==> config.mk <==
export PLATFORM = asap7
export DESIGN_NAME = dll_tap_trainer_flat
export DESIGN_NICKNAME = d
export VERILOG_FILES = /design/src/rtl/dll_train_pkg.sv /design/src/rtl/dll_tap_trainer_if.sv /design/src/rtl/dll_window_tracker.sv /design/src/rtl/dll_tap_trainer.sv /design/src/flat_wrapper.sv
export SDC_FILE = /design/constraint.sdc
export NUM_CORES = 1
export LEC_CHECK = 0
export BUFFER_PORTS_ARGS = -buffer_cell BUFx2_ASAP7_75t_R
export CELL_PAD_IN_SITES_DETAIL_PLACEMENT = 1
export CELL_PAD_IN_SITES_GLOBAL_PLACEMENT = 1
export CORE_MARGIN = 1.2
export CORE_UTILIZATION = 54
export CORNER = BC
export CTS_BUF_LIST = BUFx4_ASAP7_75t_R BUFx8_ASAP7_75t_R
export DETAILED_ROUTE_END_ITERATION = 10
export GPL_TIMING_DRIVEN = 0
export PLACE_DENSITY = 0.95
export SYNTH_ARGS = -nofsm -noshare
export SYNTH_HDL_FRONTEND = slang
export SYNTH_HIERARCHICAL = 1
export SYNTH_MINIMUM_KEEP_SIZE = 0
export SYNTH_SLANG_ARGS = --single-unit
==> constraint.sdc <==
# times in ps, capacitances in fF
create_clock -name clock -period 630 [get_ports clock]
set_clock_uncertainty 20 [all_clocks]
set_input_delay 63 -clock clock [delete_from_list [all_inputs] [get_ports clock]]
set_output_delay 63 -clock clock [all_outputs]
set_load 5 [all_outputs]
==> src/rtl/dll_train_pkg.sv <==
// Shared constants and state encoding for the DLL tap trainer.
// Contents: state enum, fixed phase lengths, tap-index/run-length/adj/counter widths.
package dll_train_pkg;

    localparam int unsigned DLL_RST_CYCLES = 4;
    localparam int unsigned SETTLE_CYCLES  = 2;
    localparam int unsigned IDX_W          = 8;
    localparam int unsigned RUN_W          = 9;
    localparam int unsigned ADJ_W          = 8;
    localparam int unsigned CNT_W          = 16;

    typedef enum logic [3:0] {
        IDLE,
        DLL_RST,
        SETTLE,
        WAIT_LOCK,
        SAMPLE,
        NEXT,
        FINAL_SETTLE,
        FINAL_LOCK,
        DONE
    } train_state_e;

endpackage

==> src/rtl/dll_tap_trainer_if.sv <==
// Bundle between the trainer and its environment (host + DLL data path).
// master: host/DLL side, drives start, pattern, sampled data and lock.
// slave : trainer side, drives DLL controls and training status.
interface dll_tap_trainer_if
    import dll_train_pkg::*;
#(
    parameter int unsigned DW = 8
) ();
    logic             io_start;
    logic [DW-1:0]    io_pattern;
    logic [DW-1:0]    io_data_in;
    logic             io_dll_lock;
    logic             io_dll_reset;
    logic [ADJ_W-1:0] io_adj;
    logic [ADJ_W-1:0] io_madj;
    logic             io_busy;
    logic             io_done;
    logic             io_fail;
    logic [ADJ_W-1:0] io_best_adj;

    modport master (
        output io_start, io_pattern, io_data_in, io_dll_lock,
        input  io_dll_reset, io_adj, io_madj, io_busy, io_done, io_fail, io_best_adj
    );

    modport slave (
        input  io_start, io_pattern, io_data_in, io_dll_lock,
        output io_dll_reset, io_adj, io_madj, io_busy, io_done, io_fail, io_best_adj
    );
endinterface

==> src/rtl/dll_window_tracker.sv <==
// Tracks the longest run of consecutive passing taps.
// Ports: clk, rst_n; clear (start a new sweep), valid/pass/index (one tap result);
// best_start/best_len (registered longest window, first one wins on a tie).
module dll_window_tracker
    import dll_train_pkg::*;
(
    input  logic             clk,
    input  logic             rst_n,
    input  logic             clear,
    input  logic             valid,
    input  logic             pass,
    input  logic [IDX_W-1:0] index,
    output logic [RUN_W-1:0] best_start,
    output logic [RUN_W-1:0] best_len
);
    logic [RUN_W-1:0] cur_start_q, cur_start_d;
    logic [RUN_W-1:0] cur_len_q,   cur_len_d;
    logic [RUN_W-1:0] best_start_q, best_start_d;
    logic [RUN_W-1:0] best_len_q,   best_len_d;
    logic [RUN_W-1:0] run_start_c;
    logic [RUN_W-1:0] run_len_c;

    // Extend or break the current run; promote it only when strictly longer.
    always_comb begin
        cur_start_d  = cur_start_q;
        cur_len_d    = cur_len_q;
        best_start_d = best_start_q;
        best_len_d   = best_len_q;
        run_start_c  = (cur_len_q == '0) ? RUN_W'(index) : cur_start_q;
        run_len_c    = cur_len_q + RUN_W'(1);

        if (clear) begin
            cur_start_d  = '0;
            cur_len_d    = '0;
            best_start_d = '0;
            best_len_d   = '0;
        end else if (valid) begin
            if (pass) begin
                cur_start_d = run_start_c;
                cur_len_d   = run_len_c;
                if (run_len_c > best_len_q) begin
                    best_start_d = run_start_c;
                    best_len_d   = run_len_c;
                end
            end else begin
                cur_len_d = '0;
            end
        end
    end

    always_ff @(posedge clk or negedge rst_n) begin
        if (!rst_n) begin
            cur_start_q  <= '0;
            cur_len_q    <= '0;
            best_start_q <= '0;
            best_len_q   <= '0;
        end else begin
            cur_start_q  <= cur_start_d;
            cur_len_q    <= cur_len_d;
            best_start_q <= best_start_d;
            best_len_q   <= best_len_d;
        end
    end

    assign best_start = best_start_q;
    assign best_len   = best_len_q;
endmodule

==> src/rtl/dll_tap_trainer.sv <==
// DLL tap training controller: sweeps io_adj over all taps, checks sampled data
// against a pattern at each tap, then programs the centre of the widest passing window.
// Ports: clock, reset (async, active-low); bus (slave) carrying start/pattern/data/lock
// in and dll_reset/adj/madj/busy/done/fail/best_adj out.
module dll_tap_trainer
    import dll_train_pkg::*;
#(
    parameter int unsigned DW           = 8,
    parameter int unsigned MADJ         = 128,
    parameter int unsigned STEP         = 8,
    parameter int unsigned SAMPLES      = 16,
    parameter int unsigned LOCK_TIMEOUT = 1023
) (
    input  logic               clock,
    input  logic               reset,
    dll_tap_trainer_if.slave   bus
);
    localparam int unsigned NTAPS = MADJ / STEP;

    train_state_e     state_q, state_d;
    logic [CNT_W-1:0] cnt_q, cnt_d;
    logic [IDX_W-1:0] idx_q, idx_d;
    logic [ADJ_W-1:0] adj_q, adj_d;
    logic [ADJ_W-1:0] best_adj_q, best_adj_d;
    logic             dll_reset_q, dll_reset_d;
    logic             busy_q, busy_d;
    logic             done_q, done_d;
    logic             fail_q, fail_d;
    logic             armed_q;

    logic [DW-1:0]    data_x_c;
    logic             match_c;
    logic             trk_clear_c;
    logic             trk_valid_c;
    logic             fail_now_c;
    logic [RUN_W-1:0] best_start_c;
    logic [RUN_W-1:0] best_len_c;
    logic [RUN_W-1:0] centre_c;

    assign data_x_c = bus.io_data_in ^ bus.io_pattern;
    assign match_c  = (data_x_c == '0);
    assign centre_c = best_start_c + ((best_len_c - RUN_W'(1)) >> 1);

    dll_window_tracker u_tracker (
        .clk        (clock),
        .rst_n      (reset),
        .clear      (trk_clear_c),
        .valid      (trk_valid_c),
        .pass       (match_c),
        .index      (idx_q),
        .best_start (best_start_c),
        .best_len   (best_len_c)
    );

    // Next-state and output-register logic; the tap result is handed to the
    // tracker as SAMPLE exits so the window is final by the time NEXT runs.
    always_comb begin
        state_d     = state_q;
        cnt_d       = cnt_q;
        idx_d       = idx_q;
        adj_d       = adj_q;
        best_adj_d  = best_adj_q;
        dll_reset_d = dll_reset_q;
        busy_d      = busy_q;
        done_d      = done_q;
        fail_d      = fail_q;
        trk_clear_c = 1'b0;
        trk_valid_c = 1'b0;
        fail_now_c  = 1'b0;

        case (state_q)
            IDLE, DONE: begin
                // armed_q masks a start sampled on the first edge after reset release.
                if (bus.io_start && armed_q) begin
                    state_d     = DLL_RST;
                    cnt_d       = '0;
                    idx_d       = '0;
                    adj_d       = '0;
                    best_adj_d  = '0;
                    dll_reset_d = 1'b1;
                    busy_d      = 1'b1;
                    done_d      = 1'b0;
                    fail_d      = 1'b0;
                    trk_clear_c = 1'b1;
                end
            end
            DLL_RST: begin
                if (cnt_q == CNT_W'(DLL_RST_CYCLES - 1)) begin
                    dll_reset_d = 1'b0;
                    cnt_d       = '0;
                    state_d     = SETTLE;
                end else begin
                    cnt_d = cnt_q + CNT_W'(1);
                end
            end
            SETTLE, FINAL_SETTLE: begin
                // Lock is ignored here: the DLL reports the old lock for a cycle.
                if (cnt_q == CNT_W'(SETTLE_CYCLES - 1)) begin
                    cnt_d   = '0;
                    state_d = (state_q == SETTLE) ? WAIT_LOCK : FINAL_LOCK;
                end else begin
                    cnt_d = cnt_q + CNT_W'(1);
                end
            end
            WAIT_LOCK, FINAL_LOCK: begin
                if (bus.io_dll_lock) begin
                    cnt_d = '0;
                    if (state_q == WAIT_LOCK) begin
                        state_d = SAMPLE;
                    end else begin
                        state_d = DONE;
                        done_d  = 1'b1;
                        busy_d  = 1'b0;
                        fail_d  = 1'b0;
                    end
                end else if (cnt_q == CNT_W'(LOCK_TIMEOUT - 1)) begin
                    fail_now_c = 1'b1;
                end else begin
                    cnt_d = cnt_q + CNT_W'(1);
                end
            end
            SAMPLE: begin
                // A single mismatch already fails the tap, so stop early.
                if (!match_c || (cnt_q == CNT_W'(SAMPLES - 1))) begin
                    trk_valid_c = 1'b1;
                    cnt_d       = '0;
                    state_d     = NEXT;
                end else begin
                    cnt_d = cnt_q + CNT_W'(1);
                end
            end
            NEXT: begin
                if (idx_q < IDX_W'(NTAPS - 1)) begin
                    idx_d   = idx_q + IDX_W'(1);
                    adj_d   = ADJ_W'((32'(idx_q) + 32'd1) * STEP);
                    state_d = SETTLE;
                end else if (best_len_c == '0) begin
                    fail_now_c = 1'b1;
                end else begin
                    best_adj_d = ADJ_W'(32'(centre_c) * STEP);
                    adj_d      = ADJ_W'(32'(centre_c) * STEP);
                    state_d    = FINAL_SETTLE;
                end
            end
            default: state_d = IDLE;
        endcase

        // Failure parks the DLL in reset and reports an empty result.
        if (fail_now_c) begin
            state_d     = IDLE;
            cnt_d       = '0;
            dll_reset_d = 1'b1;
            adj_d       = '0;
            best_adj_d  = '0;
            done_d      = 1'b1;
            fail_d      = 1'b1;
            busy_d      = 1'b0;
        end
    end

    always_ff @(posedge clock or negedge reset) begin
        if (!reset) begin
            state_q     <= IDLE;
            cnt_q       <= '0;
            idx_q       <= '0;
            adj_q       <= '0;
            best_adj_q  <= '0;
            dll_reset_q <= 1'b1;
            busy_q      <= 1'b0;
            done_q      <= 1'b0;
            fail_q      <= 1'b0;
            armed_q     <= 1'b0;
        end else begin
            state_q     <= state_d;
            cnt_q       <= cnt_d;
            idx_q       <= idx_d;
            adj_q       <= adj_d;
            best_adj_q  <= best_adj_d;
            dll_reset_q <= dll_reset_d;
            busy_q      <= busy_d;
            done_q      <= done_d;
            fail_q      <= fail_d;
            armed_q     <= 1'b1;
        end
    end

    assign bus.io_dll_reset = dll_reset_q;
    assign bus.io_adj       = adj_q;
    assign bus.io_madj      = ADJ_W'(MADJ);
    assign bus.io_busy      = busy_q;
    assign bus.io_done      = done_q;
    assign bus.io_fail      = fail_q;
    assign bus.io_best_adj  = best_adj_q;
endmodule

==> src/flat_wrapper.sv <==
// flat-port wrapper written by rule: the top's interface ports become plain ports
module dll_tap_trainer_flat import dll_train_pkg::*;
#(
    parameter int unsigned DW           = 8,
    parameter int unsigned MADJ         = 128,
    parameter int unsigned STEP         = 8,
    parameter int unsigned SAMPLES      = 16,
    parameter int unsigned LOCK_TIMEOUT = 1023
)
  (clock, reset, bus_io_start, bus_io_pattern, bus_io_data_in, bus_io_dll_lock, bus_io_dll_reset, bus_io_adj, bus_io_madj, bus_io_busy, bus_io_done, bus_io_fail, bus_io_best_adj);
  dll_tap_trainer_if #(.DW(DW)) bus_i ();
  input  logic clock;
  input  logic reset;
  input wire logic [$bits(bus_i.io_start)-1:0] bus_io_start;
  input wire logic [$bits(bus_i.io_pattern)-1:0] bus_io_pattern;
  input wire logic [$bits(bus_i.io_data_in)-1:0] bus_io_data_in;
  input wire logic [$bits(bus_i.io_dll_lock)-1:0] bus_io_dll_lock;
  output wire logic [$bits(bus_i.io_dll_reset)-1:0] bus_io_dll_reset;
  output wire logic [$bits(bus_i.io_adj)-1:0] bus_io_adj;
  output wire logic [$bits(bus_i.io_madj)-1:0] bus_io_madj;
  output wire logic [$bits(bus_i.io_busy)-1:0] bus_io_busy;
  output wire logic [$bits(bus_i.io_done)-1:0] bus_io_done;
  output wire logic [$bits(bus_i.io_fail)-1:0] bus_io_fail;
  output wire logic [$bits(bus_i.io_best_adj)-1:0] bus_io_best_adj;
  assign bus_i.io_start = bus_io_start;
  assign bus_i.io_pattern = bus_io_pattern;
  assign bus_i.io_data_in = bus_io_data_in;
  assign bus_i.io_dll_lock = bus_io_dll_lock;
  assign bus_io_dll_reset = bus_i.io_dll_reset;
  assign bus_io_adj = bus_i.io_adj;
  assign bus_io_madj = bus_i.io_madj;
  assign bus_io_busy = bus_i.io_busy;
  assign bus_io_done = bus_i.io_done;
  assign bus_io_fail = bus_i.io_fail;
  assign bus_io_best_adj = bus_i.io_best_adj;
  dll_tap_trainer #(.DW(DW), .MADJ(MADJ), .STEP(STEP), .SAMPLES(SAMPLES), .LOCK_TIMEOUT(LOCK_TIMEOUT)) u_core (.clock(clock), .reset(reset), .bus(bus_i));
endmodule
==> results.ini, run 1 <==
[outcome]
outcome=complete, no violations

[floorplanning]
io_pins=48
die_h_um=14.55
die_x_um=14.55
core_um2=143.7
dieArea_um2=211.8
start_util_pct=55.51
num_rows=44

[clock_network]
clockRootBuffer=BUFx4
cts-resized-gates=0
numCtsBuffers=9
insertion_delay_ps=47
cts_setup_buffers=0
htree_levels=3
clk_pin_slew_ps=17
cts.path.max_buffers=2
cts.sinks=71
cts_tree=built
cts_hold_buf=0

[sta]
drv_slew=0
setup_viol_count_final=0
slew_headroom_pct=18.71
max_freq_mhz=3046
fin_crit_sh_pct=52.11
setup-tns-final_ps=0
rsz0062_at_grt=no
worst-slew-pin-transition_ps=260.1
hold_viol_final=0
period_needed_ps=328.3

[pwr]
p_leak_nw=52.68
power_mw=1.015
ir_drop_v=0.002552
p_per_area_nw_per_um2=11270

[route]
finalWirelength_um=1823
drc=0
wl_per_cell_um=2.237
viasPerCell=7.649
vias=6234
ant_nets=0
drt_iter0_markers=124
first_pass_iters=5

[worst_hold_path]
hp-class=reg2reg

[final_layout]
insertedDiodeCount=0
fin_nets=745
finalInstanceArea_um2=90.12
area_growth_pct=12.98
fin_util_pct=62.71
drive_above_1_share_pct=32.87

[grt]
grt_usage_pct=10.60
first_global_vias=5788
overflow=0
grt_pass1_wl_um=2912
grt_max_degree=72

[yosys]
yosys_warnings=34
synthesis.area_um2=79.77
avgSynthCellArea_um2=0.1338
postSynthCellCount=596

[placement]
post_dp_cell_area_um2=88.37
dp_hpwl_um=1418
port_buffers=33
place_congestion=0.5945

[setup_path]
cp.required_ps=643
start_kind=flop
cp.arrival_ps=341
worstPathMaxFanout=8
crit_path_end_kind=flop
crit_type=reg2reg
r2r_setup_slack_ps=302

[run]
maxCapViolations=0

## final cells by class
class	instances	area, um^2
fill	1079	53.58
inverter	64	2.799
clock buffer	15	1.750
multi-input combinational	411	44.99
sequential	71	26.91
buffer	47	4.928
tie	86	3.762
tap	88	2.566
timing repair buffer	33	2.406
## final timing paths
| check | startpoint | end | cells past startpoint |
|---|---|---|---|
| max | u_core/cnt_q[4] | u_core/u_tracker/best_len[8] | 10 |
| min | u_core/bus.io_fail | u_core/bus.io_fail | 1 |
| max reg2reg | u_core/cnt_q[4] | u_core/u_tracker/best_len[8] | 10 |
| min reg2reg | u_core/bus.io_fail | u_core/bus.io_fail | 1 |
| max in group asynchronous | reset | u_core/bus.io_dll_reset | 1 |
| min in group asynchronous | reset | u_core/cnt_q[6] | 1 |
## critical path: stages (launching register included)
cell,delay [ps]
DFFASRHQNx1,58
AND4x2,34
AND5x1,32
NAND2x1,18
NAND2x1,12
AND2x2,21
NAND2x1,21
AO21x2,27
BUFx3,19
OR5x1,38
OAI21x1,8
## cell usage in the layout, fill, tap and decap left out, drive strengths merged, types with 24 or more instances in the layout
master     instances
DFFASRHQN         71
AO21              45
AND3              26
INV               64
TIEHI             73
NAND2             32
AND2              29
OR3               29
OAI21             30
XNOR2             24
BUF               95
OR2               29
## metrics by stage
step | worst slack [ps] | hold slack, ps | std cells
2_1_floorplan | 332.2 | 17.05 | 679
5_1_grt | 293.8 | 20.06 | 815
4_1_cts | 306.2 | 19.36 | 815
3_3_place_gp | 314.2 | 18.24 | 800
6_report | 301.7 | 19.27 | 815
3_5_place_dp | 311.3 | 19.08 | 800
## state kept, by name, indices dropped and copies added, names as in the netlist
signal	flops
u_core/armed_q	1
u_core/cnt_q	16
u_core/u_tracker/best_len	9
u_core/state_q	4
u_core/bus.io_best_adj	5
u_core/bus.io_busy	1
u_core/u_tracker/cur_start_q	5
u_core/bus.io_dll_reset	1
u_core/bus.io_done	1
u_core/bus.io_fail	1
u_core/u_tracker/best_start	5
u_core/u_tracker/cur_len_q	9
u_core/idx_q	8
u_core/bus.io_adj	5
## where the power goes
| part | switching, mW | internal (mW) |
|---|---|---|
| Sequential | 0.0369 | 0.175 |
| Clock | 0.0576 | 0.0664 |
| Combinational | 0.361 | 0.319 |
| Total | 0.455 | 0.560 |
## per-layer routing
metal  routed length (um)  share of wire (%)  global-route usage, %  vias up
M7                      0                  0                      0        -
M6                      0                  0                      0        0
M5                     40                2.2                  2.499        0
M4                    179                9.8                  1.590       46
M3                    931                 51                  21.83      419
M2                    672                 37                  25.47     3505
M1                      -                  -                      -     2264
No activity file was read; power rests on OpenSTA's default activity.
==> inputs of run 2 (changes only) <==
ABC_AREA = 1   (was not set)
CORE_UTILIZATION = 45   (was 54)
PLACE_DENSITY = 0.88   (was 0.95)
clock period = 290 ps   (was 630 ps; I/O delays follow)
==> results.ini, run 2 <==
[outcome]
outcome=complete, no violations

[floorplanning]
die_h_um=16.73
io_pins=48
num_rows=52
dieArea_um2=279.8
start_util_pct=46.16
die_x_um=16.73
core_um2=200.2

[grt]
overflow=0
grt_usage_pct=8.777
grt_max_degree=72
first_global_vias=6368
grt_pass1_wl_um=3202

[sta]
setup_ws_ps=1.033
period_needed_ps=289.0
hold_viol_final=0
fin_crit_sh_pct=99.64
fin_hold_ws_ps=2.192
rsz0062_at_grt=yes
slew_headroom_pct=21.95
setup-tns-final_ps=0
worst-slew-pin-transition_ps=249.8
setup_viol_count_final=0
max_freq_mhz=3461
drv_slew=0

[clock_network]
cts_tree=built
htree_levels=3
clk_pin_slew_ps=18
numCtsBuffers=9
cts.path.max_buffers=2
insertion_delay_ps=48
cts.sinks=71
clockRootBuffer=BUFx4

[pwr]
comb_power_share_pct=66.7
p_per_area_nw_per_um2=18790
swShare_pct=50.23
netSwitchingPower_mw=1.027
p_clk_share_pct=12.9
p_seq_share_pct=20.3
power.internal_mw=1.017
p_leak_nw=67.47
ir_drop_v=0.006194

[yosys]
postSynthCellCount=742
avgSynthCellArea_um2=0.1245
yosys_warnings=34
synthesis.area_um2=92.39

[route]
ant_nets=0
viasPerCell=6.523
first_pass_iters=4
drt_iter0_markers=138
finalWirelength_um=2044
drt-m2-wl_um=807
drc=0
vias=6706
route.m4.wl_um=137
wl_per_cell_um=1.988
wl_m3_um=1071

[setup_path]
r2r_end=u_core/u_tracker/best_start[4]
crit_path_end_kind=flop
start_kind=flop
path_cells=NOR2x2 > NAND2x2 > BUFx3 > XOR2x2 > NOR2x1 > OAI21x1 > OAI21x1 > NOR2x1 > BUFx3 > OAI21x1 > BUFx6f > BUFx16f > NAND3x1 > OAI21x1
worst_path_largest_cell_delay_ps=52
cpMostUsedCell=OAI21x1
crit_type=reg2reg
slowest_stage=DFFASRHQNx1
worstPathMaxFanout=6
crit_path_end=u_core/u_tracker/best_start[4]
cp-startpoint=u_core/u_tracker/cur_len_q[3]
r2r-start=u_core/u_tracker/cur_len_q[3]
cp.required_ps=304
reg2reg_depth=14
r2r_setup_slack_ps=1
cp.arrival_ps=303

[final_layout]
multi_input_area_um2=56.73
regMostFlops=u_core/cnt_q
final_common_cell=NAND2x1
fin_nets=941
drive_above_1_share_pct=28.25
area_growth_pct=17.74
final_cell_mix=NAND2x1, INVx1, NOR2x1
largest_reg_flops=16
ff_latch_area_um2=26.91
fin_util_pct=54.35
insertedDiodeCount=0
fill_cells=1446

[worst_hold_path]
hp-class=in2reg

[placement]
place_congestion=0.5826
port_buffers=33
dp_slack_ps=-47.46
dp_hpwl_um=1434

[run]
maxCapViolations=0

-- run 2: cell count changes in the layout (fill, tap and decap cells not counted), sizes merged, moves of 21 or more --
cell	change
NAND2	+96
NOR2	+78
INV	+52
BUF	+42
OAI21	+39
OR2	-28
OR3	-27
NAND3	+26
AO21	-21
OR4	-21
-- run 2: cell type report --
class / instances / area share, %
timing repair buffer: 83 / 6.541
multi-input combinational: 514 / 52.15
buffer: 41 / 4.061
clock inverter: 3 / 0.1876
clock buffer: 13 / 1.354
tap: 104 / 2.788
tie: 86 / 3.458
inverter: 113 / 4.718
sequential: 71 / 24.74
-- run 2: how the worst min path moves through the flow --
stage                                           to                      startpoint  slack [ps]  cells after the start
floorplan                  u_core/bus.io_dll_reset                           reset         -17                      0
global placement    u_core/u_tracker/best_start[0]  u_core/u_tracker/best_start[0]          18                      1
detailed placement  u_core/u_tracker/best_start[3]  u_core/u_tracker/best_start[3]          18                      1
CTS                             u_core/bus.io_busy                    bus_io_start           2                      5
global route                    u_core/bus.io_busy                    bus_io_start           3                      5
finish                             u_core/idx_q[6]                    bus_io_start           2                      4
-- run 2: power groups by stage --
stage                     Combinational, mW  Clock (mW)  Sequential, mW
final                                  1.36       0.265           0.415
after global routing                   1.42       0.278           0.418
after CTS                              1.30       0.267           0.414
after detailed placement               1.24           0           0.430
after global placement                 1.23           0           0.429
after floorplan                        1.09           0           0.422
-- run 2: critical path: cells and delay by family (launching register included) --
kind                      cells  cell delay (ps)
xor gates and xnor gates      1               21
and+or+nand+nor               5               72
buffers and inverters         4               64
AOI/OAI and AO/OA             4               40
DFF                           1               52
-- run 2: per-stage QoR --
stage               cell area [um^2]  instances  power (mW)
finish                         108.8       1028       2.044
global placement               101.7        962       1.659
detailed placement             101.7        962       1.675
global route                   108.8       1028       2.114
CTS                            106.9       1013       1.983
floorplan                      96.21        825       1.509
-- run 2: what timing repair did --
item / 4_1_cts / 5_1_grt
resized for setup: 11 / 9
hold buffers: 1 / 0
endpoints found under the setup margin: 36 / 40
pin swaps: 12 / 22
setup buffers: 34 / 15
hold endpoints to repair: 3 / 0
-- run 2: routing by layer --
metal	share of wire (%)	GRT usage [%]	up-vias
M1	-	-	2596
M2	39	19.93	3801
M3	52	19.00	284
M4	6.7	1.719	25
M5	1.4	1.710	0
M6	0	0	0
M7	0	0	-
==> inputs of run 3 (changes only) <==
clock period = 260 ps   (was 290 ps; I/O delays follow)
==> results.ini, run 3 (synthesis results as in run 2) <==
[sta]
slew_headroom_pct=21.61
rsz0062_at_grt=yes
setup_ws_ps=-30.34
setup_viol_count_final=14
fin_hold_ws_ps=1.606
fin_crit_sh_pct=111.7
period_needed_ps=290.3
max_freq_mhz=3444
worst-slew-pin-transition_ps=250.9
hold_viol_final=0
drv_slew=0

[route]
drt_iter0_markers=100
ant_nets=0
wl_per_cell_um=2.142
viasPerCell=6.609
finalWirelength_um=2313
first_pass_iters=4
drc=0
vias=7138

[grt]
grt_usage_pct=9.049
grt_max_degree=72
overflow=0
first_global_vias=6469
grt_pass1_wl_um=3285

[outcome]
outcome=finished with violations
violations=negative setup slack

[run]
maxCapViolations=0

[setup_path]
cp.required_ps=274
cpMostUsedCell=NOR2x1
path_cells=INVx1 > AOI21x1 > NOR2x1 > XOR2x2 > NAND2x1 > OAI21x1 > NOR2x1 > NOR2x1 > NOR2x1 > OAI21x1 > BUFx6f > OAI21x1
crit_family=simple AND/OR/NAND/NOR gates
worstSetupPathDepth=12
worstPathMaxFanout=8
crit_buf_inv=2
cp.arrival_ps=305
worst_path_largest_cell_delay_ps=57
crit_path_end_kind=flop
slowest_stage=DFFASRHQNx1
crit_type=reg2reg
start_kind=flop
reg2reg_depth=12

[pwr]
p_leak_nw=74.93
p_per_area_nw_per_um2=21140
power_mw=2.415
ir_drop_v=0.006906

[floorplanning]
dieArea_um2=279.8
core_um2=200.2
io_pins=48
start_util_pct=46.16
die_x_um=16.73
die_h_um=16.73
num_rows=52

[placement]
dp_slack_ps=-70.63
place_congestion=0.5880
port_buffers=33
dp_hpwl_um=1454

[final_layout]
largest_reg_flops=16
final_common_cell=NAND2x1
area_growth_pct=23.61
insertedDiodeCount=0
regMostFlops=u_core/cnt_q
fin_nets=993
final_cell_mix=NAND2x1, BUFx3, INVx1
drive_above_1_share_pct=33.71

[worst_hold_path]
hp-class=in2async

[clock_network]
htree_levels=3
clockRootBuffer=BUFx4
cts_tree=built
clk_pin_slew_ps=19
numCtsBuffers=9
insertion_delay_ps=49
cts.sinks=71
cts.path.max_buffers=2

==> run 3: cell count changes in the layout (fill, tap and decap cells not counted), moves of 3 or more <==
cell    delta
BUFx3     +49
INVx2     +10
INVx1      -8
BUFx6f     +7
NOR2x1     -4
NOR2x2     +4
BUFx8      -3
==> run 3: power breakdown <==
| group | leakage, nW | switching, mW | total, mW | internal, mW |
|---|---|---|---|---|
| Combinational | 66.6 | 0.996 | 1.69 | 0.692 |
| Clock | 1.05 | 0.164 | 0.267 | 0.103 |
| Sequential | 7.27 | 0.0606 | 0.460 | 0.399 |
==> run 3: worst paths after layout <==
| check | from | to | slack [ps] |
|---|---|---|---|
| hold / removal | reset | u_core/state_q[0] | 2 |
| min in group clock | bus_io_dll_lock | u_core/cnt_q[4] | 6 |
| hold reg to reg | u_core/bus.io_adj[5] | u_core/bus.io_adj[5] | 19 |
| setup reg to reg | u_core/u_tracker/cur_len_q[2] | u_core/u_tracker/best_len[5] | -30 |
| setup / recovery | u_core/u_tracker/cur_len_q[2] | u_core/u_tracker/best_len[5] | -30 |
| max in group asynchronous | reset | u_core/bus.io_dll_reset | 145 |
==> run 3: area by class of cell <==
class	instances	area, um^2
tap	104	3.033
timing repair buffer	136	11.91
clock inverter	6	0.4374
fill	1486	85.95
multi-input combinational	514	57.23
buffer	40	4.636
sequential	71	26.91
inverter	113	5.263
tie	86	3.762
clock buffer	10	1.021
==> run 3: metrics by stage <==
step                util [%]  cells  setup TNS [ps]  area (um^2)
floorplan                  -    825          -531.6        96.52
global placement       50.94    962           -1724        102.0
detailed placement     50.94    962           -1781        102.0
CTS                    54.73   1035          -309.6        109.5
global route           57.06   1080          -594.2        114.2
finish                 57.06   1080          -403.2        114.2
==> run 3: routing by layer <==
| layer | wire length [um] | track usage (%) | up-vias | share of wire [%] |
|---|---|---|---|---|
| M1 | - | - | 2699 | - |
| M2 | 864 | 20.74 | 4033 | 37 |
| M6 | 0 | 0 | 0 | 0 |
| M3 | 1253 | 19.30 | 376 | 54 |
| M5 | 36 | 2.070 | 0 | 1.6 |
| M4 | 159 | 1.649 | 30 | 6.9 |
| M7 | 0 | 0 | - | 0 |
==> run 3: timing repair <==
action                                 4_1_cts  5_1_grt
gates cloned                                 1        0
endpoints found under the hold margin        6        0
setup endpoints to repair                   61       49
setup buffers                               54       46
hold buffers                                 2        0
pin swaps                                   24       25
gates resized for setup                     25       16
